<file path="src/rtl/sync_updown_counter.sv">
// sync_updown_counter
//   Fully synchronous, parametrised up/down event/timebase counter. Every
//   state bit is clocked by clk, so there is no ripple skew between bits.
//   Features: programmable modulus, runtime direction, count enable,
//   prescaler, parallel load with clamping, wrap or saturate at the
//   boundaries, a one-cycle terminal-count pulse and a sticky overflow flag.
//
// Parameters
//   WIDTH    counter width in bits (>= 1)
//   MODULUS  count range 0..MODULUS-1, 2 <= MODULUS <= 2**WIDTH
//   SATURATE 0 = wrap at the boundaries, 1 = hold at the boundaries
//   PRESCALE enabled clocks per count step (>= 1)
//
// Ports
//   clk       in   1      rising-edge clock
//   rst       in   1      asynchronous active-low reset
//   en        in   1      count enable (gates prescaler and counter)
//   up        in   1      1 = increment, 0 = decrement
//   load      in   1      synchronous parallel load (highest priority)
//   load_val  in   WIDTH  value to load, clamped to MODULUS-1
//   clr_flag  in   1      synchronous clear of ovf
//   out       out  WIDTH  registered count
//   tc        out  1      registered one-cycle pulse after a boundary event
//   ovf       out  1      sticky: a boundary event has occurred
module sync_updown_counter #(
    parameter int WIDTH    = 4,
    parameter int MODULUS  = 16,
    parameter int SATURATE = 0,
    parameter int PRESCALE = 1
) (
    input  logic             clk,
    input  logic             rst,
    input  logic             en,
    input  logic             up,
    input  logic             load,
    input  logic [WIDTH-1:0] load_val,
    input  logic             clr_flag,
    output logic [WIDTH-1:0] out,
    output logic             tc,
    output logic             ovf
);

    localparam int PW = (PRESCALE > 1) ? $clog2(PRESCALE) : 1;
    localparam logic [WIDTH-1:0] MAX      = WIDTH'(MODULUS - 1);
    localparam logic [PW-1:0]    PRE_LAST = PW'(PRESCALE - 1);

    logic [PW-1:0]    pre;
    logic             step;
    logic             at_bound;
    logic             bnd_event;
    logic [WIDTH-1:0] cnt_step;
    logic [WIDTH-1:0] load_clamped;

    always_comb begin
        step         = en && !load && (pre == PRE_LAST);
        at_bound     = up ? (out == MAX) : (out == '0);
        bnd_event    = step && at_bound;
        load_clamped = (load_val > MAX) ? MAX : load_val;
        // Wrap is an explicit compare against MAX, so MODULUS = 2**WIDTH
        // never relies on natural overflow of the adder.
        if (at_bound) begin
            if (SATURATE != 0) cnt_step = out;
            else               cnt_step = up ? '0 : MAX;
        end else begin
            cnt_step = up ? out + WIDTH'(1) : out - WIDTH'(1);
        end
    end

    always_ff @(posedge clk or negedge rst) begin
        if (!rst) begin
            out <= '0;
            tc  <= 1'b0;
            ovf <= 1'b0;
            pre <= '0;
        end else begin
            tc <= bnd_event;
            // A new event beats a coincident clear.
            if (bnd_event)     ovf <= 1'b1;
            else if (clr_flag) ovf <= 1'b0;

            if (load) begin
                out <= load_clamped;
                pre <= '0;
            end else if (en) begin
                pre <= (pre == PRE_LAST) ? '0 : pre + PW'(1);
                if (step) out <= cnt_step;
            end
        end
    end

endmodule

</file>
<file path="config.mk">
export PLATFORM = ihp-sg13g2
export DESIGN_NAME = sync_updown_counter
export DESIGN_NICKNAME = d
export VERILOG_FILES = /design/src/rtl/sync_updown_counter.sv
export SDC_FILE = /design/constraint.sdc
export NUM_CORES = 1
export LEC_CHECK = 0
export ABC_CLOCK_PERIOD_IN_PS = 800
export BUFFER_PORTS_ARGS = -buffer_cell sg13g2_buf_1
export CORE_AREA = 17 17 80 83
export DETAILED_ROUTE_END_ITERATION = 10
export DIE_AREA = 0 0 97 100
export SYNTH_ARGS = -nofsm -noshare
export SYNTH_HDL_FRONTEND = slang
export SYNTH_SLANG_ARGS = --single-unit
</file>
<file path="constraint.sdc">
create_clock -name clk -period 0.8 [get_ports clk]
set_input_delay 0.08 -clock clk [delete_from_list [all_inputs] [get_ports clk]]
set_output_delay 0.08 -clock clk [all_outputs]
set_load 0.01 [all_outputs]
</file>
==> impl_metrics.ini, run 1 <==
[logic_synthesis]
yosysTopAreaCellShare_pct = 51.59
netlist_area_before_placement_um2 = 569.7
syn-num-nets = 41
postSynthAreaPerCell_um2 = 18.38
synth.top_cells.by_area = sg13g2_dfrbpq_1 (52%), sg13g2_o21ai_1 (8.0%), sg13g2_xnor2_1 (7.6%)
post_synthesis_cell_type_count = 12
postSynth.topFlopCell = sg13g2_dfrbpq_1
synth_common_cells = sg13g2_dfrbpq_1 (6), sg13g2_nand2_1 (5), sg13g2_o21ai_1 (5), sg13g2_nand2b_1 (4), sg13g2_xnor2_1 (3)
synth_seq_cells = 6
synthDominantAreaCellType = sg13g2_dfrbpq_1
yosys_warnings = 1
post-synth-top-count-cell = sg13g2_dfrbpq_1
postSynthCellCount = 31
yosysSeqAreaShare_pct = 51.59

[timing]
timing.clock.skew_ns = 0.002561
worst_pin_slew_ns = 0.1801
final_critical_path_setup_slack_ns = 0.01455
fin_hold_ws_ns = 0.09620
setup_viol_count_final = 0
timing_hold_violations_final = 0
period_share_pct = 98.18
clock.fmax_mhz = 1273
fin_setup_tns_ns = 0
maxSlewHeadroom_pct = 92.82
timing_max_transition_violations_final = 0
number_of_max_fanout_violations_in_the_final_report = 0
timing.final.crit_period_ns = 0.7854
grt_setup_unrepaired = true

[power]
switchingPower_uw = 153.3
netSwitchingFraction_pct = 20.44
power_per_cell_area_nw_per_um2 = 1005
pwr-share-comb_pct = 15.9
p_leak_uw = 0.1905
power.share.clock_pct = 21.2
internal-power_uw = 596.3
worst_ir_drop_vdd_mv = 7.860
seq_power_share_pct = 62.9

[layout]
antenna-diode-count = 0
seqCellArea_um2 = 299.4
multi_input_comb_area_um2 = 281.2
finalCoreUtilization_pct = 19.76
final_nets = 64
num-fill-cells = 278
design_area_um2 = 745.7
layout-drive-gt1-share_pct = 15.09
area_growth_pct = 30.89

[drt]
metal4RoutedLength_um = 0
totalWireLength_um = 1249
ant_nets = 0
drt_pre_antenna_iters = 2
metal2Wirelength_um = 586
avgRoutedWirePerCell_um = 23.57
detailedRoute.firstIterationViolations = 28
dr_total_vias = 269
post_route_drc_violation_count = 0
drt_via_density = 5.075
detailroute.wirelength.metal3_um = 662

[floorplanning]
initial_core_util_pct = 15.10
die_area_um2 = 9700
well_tap_count = 0
fp.dieH_um = 100
placementRows = 16
ioPinCount = 16
core-area_um2 = 3774
die_w_um = 97

[setup_path]
worst-endpoint-required_ns = 0.82
crit_path_top_delay_cell = sg13g2_dfrbpq_2
slowest_delay_ns = 0.20
cp_cell_sequence = nor4_2, o21ai_1, xor2_1, o21ai_1
worstPathBufferInverterCount = 0
timing.setup.critical_path_class = register to register
critical_path.endpoint_type = register
start_kind = register
crit_family = flip-flops
crit_top_cell = sg13g2_o21ai_1
critPathMaxFanout = 3
worst-endpoint-arrival_ns = 0.80

[placed_design]
portBuffers = 15
gp_congestion = 0.5178
place_ws_ns = 0.01293
placement.cell_area_um2 = 696.7

[clock_tree]
clock_tree.htree_level_count = 1
clock-sinks = 6
clk_transition_reported_paths_ns = 0.04
cts_tree = built
cts_inserted_buffers = 3
worst_skew_pair.late_latency_ns = 0.15
cts_buffer_depth = 2
clk_root_buffer_cell = sg13g2_buf_2
cts_hold_buf = 0

[status]
run_status = finished clean

[grt]
globalRoute.totalOverflow = 0
total_global_route_track_usage_pct = 2.062
grt_max_degree = 9
grt_first_pass_wirelength_um = 1900
antenna_found_initial = 0
via_count_of_the_first_global_routing_pass = 303

[hold_path]
holdCritPathClass = input port to register

[flow_run]
drv.max_cap_violation_count = 0
routing by layer:
layer | up-vias | GRT usage, % | share of wire (%)
Metal1 | 155 | - | -
Metal2 | 114 | 4.209 | 47
Metal3 | 0 | 4.026 | 53
Metal4 | 0 | 0 | 0
Metal5 | - | 0 | 0
stage by stage:
step,instances,total power [uW]
2_1_floorplan,31,533.2
3_3_place_gp,48,585.2
3_5_place_dp,48,590.3
4_1_cts,52,753.4
5_1_grt,53,795.4
6_report,53,749.7
registers in the layout, indices dropped and copies added, names as in the netlist:
name and cells:
out 4, ovf 1, tc 1
layout by cell type, fill, tap and decap left out, drive strengths merged:
cell type	instances
a21oi	1
and3	1
and4	1
buf	22
dfrbpq	6
mux2	1
nand2	5
nand2b	4
nor3	1
nor4	1
o21ai	5
xnor2	3
xor2	2
final cells by class:
cell class | count | share of cell area [%]
multi-input combinational | 25 | 37.71
sequential | 6 | 40.15
timing repair buffer | 18 | 17.52
clock buffer | 4 | 4.623
power groups by stage:
stage | clock network, uW | logic (uW) | registers (uW)
after floorplan | 0 | 52.4 | 481
after global placement | 0 | 113 | 472
after detailed placement | 0 | 116 | 474
after CTS | 165 | 117 | 472
after global routing | 186 | 136 | 474
final | 159 | 119 | 472
worst min-delay path: cells and delay by family:
family	cells	cell delay [ns]
buf+inv	1	0.05
simple gates	1	0.04
compound gates	1	0.04
kinds of logic after synthesis:
logic type,count (synthesis),share of synthesized area (%)
AO/OA/AOI/OAI,6,9.554
XOR/XNOR,5,12.74
flip-flops,6,51.59
multiplexers,1,3.185
AND/OR/NAND/NOR,13,22.93
worst paths after layout:
kind,endpoint,slack [ns],start,depth (start not counted)
min in group asynchronous,out[2],0.24,rst,1
hold / removal,out[1],0.1,load_val[1],3
hold reg to reg,ovf,0.30,ovf,2
setup reg to reg,out[3],0.01,out[2],4
max in group asynchronous,out[3],0.53,rst,1
setup / recovery,out[3],0.01,out[2],4
repair_timing:
item,CTS,global route
setup buffers,0,1
gates resized for setup,1,1
endpoints found under the setup margin,1,3
pin swaps,0,2
hold endpoints to repair,0,0
No activity file was read; power rests on OpenSTA's default activity.
==> run 2: changes to the inputs <==
Settings changed: ABC_AREA set to 1, BUFFER_PORTS_ARGS -buffer_cell sg13g2_buf_1 to -buffer_cell sg13g2_buf_2.
==> impl_metrics.ini, run 2 <==
[layout]
mostFrequentLayoutCell = sg13g2_buf_2
largest_registers = out: 4 flops, ovf: 1 flops, tc: 1 flops
antenna-diode-count = 0
design_area_um2 = 887.2
final_nets = 84
max_flop_register = out
area_growth_pct = 26.03
finalCoreUtilization_pct = 23.51
layout-drive-gt1-share_pct = 45.83
number_of_flip_flops_under_the_largest_register_name = 4
num-fill-cells = 274
final_cell_mix = sg13g2_buf_2 (18), sg13g2_nand2_1 (10), sg13g2_inv_1 (7)

[setup_path]
crit_top_cell = sg13g2_o21ai_1
crit-reg2reg-launch = out[0]
timing.setup.critical_path_class = register to register
critPathCapture = ovf
worst-endpoint-required_ns = 0.81
cp_num_cells = 4
critPathMaxFanout = 5
crit_path_top_delay_cell = sg13g2_dfrbpq_2
cp_cell_sequence = nand3_1, nor2_2, o21ai_1, o21ai_1
worst_flop_to_flop_path_endpoint = ovf
start_kind = register
crit_family = flip-flops
worst-endpoint-arrival_ns = 0.73
critical_path.endpoint_type = register
timing.critical_path.from = out[0]
reg2reg_setup_slack_ns = 0.09
worstPathBufferInverterCount = 0
slowest_delay_ns = 0.22
rr_worst_depth = 4

[clock_tree]
cts_hold_buf = 0
cts_buffer_depth = 2
clk_root_buffer_cell = sg13g2_buf_2
cts_tree = built
cts_inserted_buffers = 3
clock-sinks = 6
clock_tree.htree_level_count = 1
worst_skew_pair.late_latency_ns = 0.14
clk_transition_reported_paths_ns = 0.04

[timing]
period_share_pct = 89.22
maxSlewHeadroom_pct = 93.19
timing_hold_violations_final = 0
setup_viol_count_final = 0
number_of_max_fanout_violations_in_the_final_report = 0
fin_setup_tns_ns = 0
timing_max_transition_violations_final = 0
grt_setup_unrepaired = false
worst_pin_slew_ns = 0.1707
timing.clock.skew_ns = 0.001976
timing.final.crit_period_ns = 0.7138
clock.fmax_mhz = 1401

[placed_design]
portBuffers = 15
gp_congestion = 0.5315
place.detailed.hpwl_um = 1216
placement.cell_area_um2 = 854.6

[drt]
ant_nets = 0
avgRoutedWirePerCell_um = 19.18
drt_via_density = 4.944
dr_total_vias = 356
totalWireLength_um = 1381
post_route_drc_violation_count = 0
drt_pre_antenna_iters = 3
detailedRoute.firstIterationViolations = 28

[status]
run_status = finished clean

[floorplanning]
placementRows = 16
die_area_um2 = 9700
die_w_um = 97
core-area_um2 = 3774
initial_core_util_pct = 18.65
ioPinCount = 16
well_tap_count = 0
fp.dieH_um = 100

[grt]
global_route.usage.metal3_pct = 4.709
globalRoutemetal2Util_pct = 5.221
grt_max_degree = 7
total_global_route_track_usage_pct = 2.474
busiest_layer = Metal2
globalRoute.totalOverflow = 0
grt_first_pass_wirelength_um = 2462
via_count_of_the_first_global_routing_pass = 417
antenna_found_initial = 0
grt.metal4_usage_pct = 0

[logic_synthesis]
syn-num-nets = 62
synth_common_cells = sg13g2_nand2_1 (10), sg13g2_inv_1 (7), sg13g2_dfrbpq_1 (6), sg13g2_nand3_1 (6)
yosysSeqAreaShare_pct = 41.76
synthDominantAreaCellType = sg13g2_dfrbpq_1
yosys_warnings = 1
postSynthCellCount = 52
post-synth-top-count-cell = sg13g2_nand2_1
synth.top_cells.by_area = sg13g2_dfrbpq_1 (42%), sg13g2_nand2_1 (10%), sg13g2_nand3_1 (7.7%)
postSynthAreaPerCell_um2 = 13.54
postSynth.topFlopCell = sg13g2_dfrbpq_1
post_synthesis_cell_type_count = 15
netlist_area_before_placement_um2 = 704.0
synth_seq_cells = 6
yosysTopAreaCellShare_pct = 41.76

[power]
worst_ir_drop_vdd_mv = 8.967
p_leak_uw = 0.1827
power_per_cell_area_nw_per_um2 = 843.6

[flow_run]
drv.max_cap_violation_count = 0

[hold_path]
holdCritPathClass = input port to register
run 2: cell count changes after synthesis, moves of 3 or more:
cell | before | now
sg13g2_nand2_1 | 5 | 10
sg13g2_nor2_1 | 0 | 3
sg13g2_nand2b_1 | 4 | 0
sg13g2_nor2_2 | 0 | 4
sg13g2_nand3_1 | 0 | 6
sg13g2_inv_1 | 0 | 7
sg13g2_nand2_2 | 0 | 4
run 2: layer usage:
metal,vias to the layer above,wire (um)
Metal3,2,763
Metal4,0,4
Metal2,146,612
Metal1,208,-
Metal5,-,0
run 2: kinds of logic after synthesis:
group / Yosys count / synth area share (%)
AOI/OAI and AO/OA: 6 / 9.011
xor gates and xnor gates: 2 / 4.124
buffers and inverters: 9 / 7.991
DFF: 6 / 41.76
and+or+nand+nor: 29 / 37.12
run 2: timing repair:
item	4_1_cts	5_1_grt
setup endpoints to repair	0	1
gates resized for setup	0	3
setup buffers	0	0
run 2: worst min-delay path by stage:
stage,startpoint,depth (start not counted),end
4_1_cts,clr_flag,2,ovf
2_1_floorplan,clr_flag,1,ovf
3_5_place_dp,clr_flag,2,ovf
3_3_place_gp,clr_flag,2,ovf
6_report,clr_flag,2,ovf
5_1_grt,clr_flag,2,ovf
run 2: final cells by class:
class / count / area (um2) / area share, %
inverter: 9 / 56.25 / 6.339
multi-input combinational: 37 / 353.8 / 39.88
timing repair buffer: 17 / 150.6 / 16.97
sequential: 6 / 299.4 / 33.74
clock buffer: 3 / 27.22 / 3.067
run 2: report_power, final:
part / switching [uW] / internal [uW] / total [uW]
Combinational: 77.2 / 71.2 / 148
Clock: 59.4 / 73.4 / 133
Sequential: 24.3 / 443 / 467
run 2: metrics by stage:
step                worst slack [ns]  total power [uW]  cells  hold WS, ns
global route                 0.01421             796.7     72      0.08800
detailed placement           0.02839             616.6     69       0.2357
finish                       0.08621             748.5     72      0.08754
global placement             0.09235             614.8     69       0.2252
CTS                          0.01976             753.7     72      0.08135
floorplan                    0.08914             550.1     52       0.1610
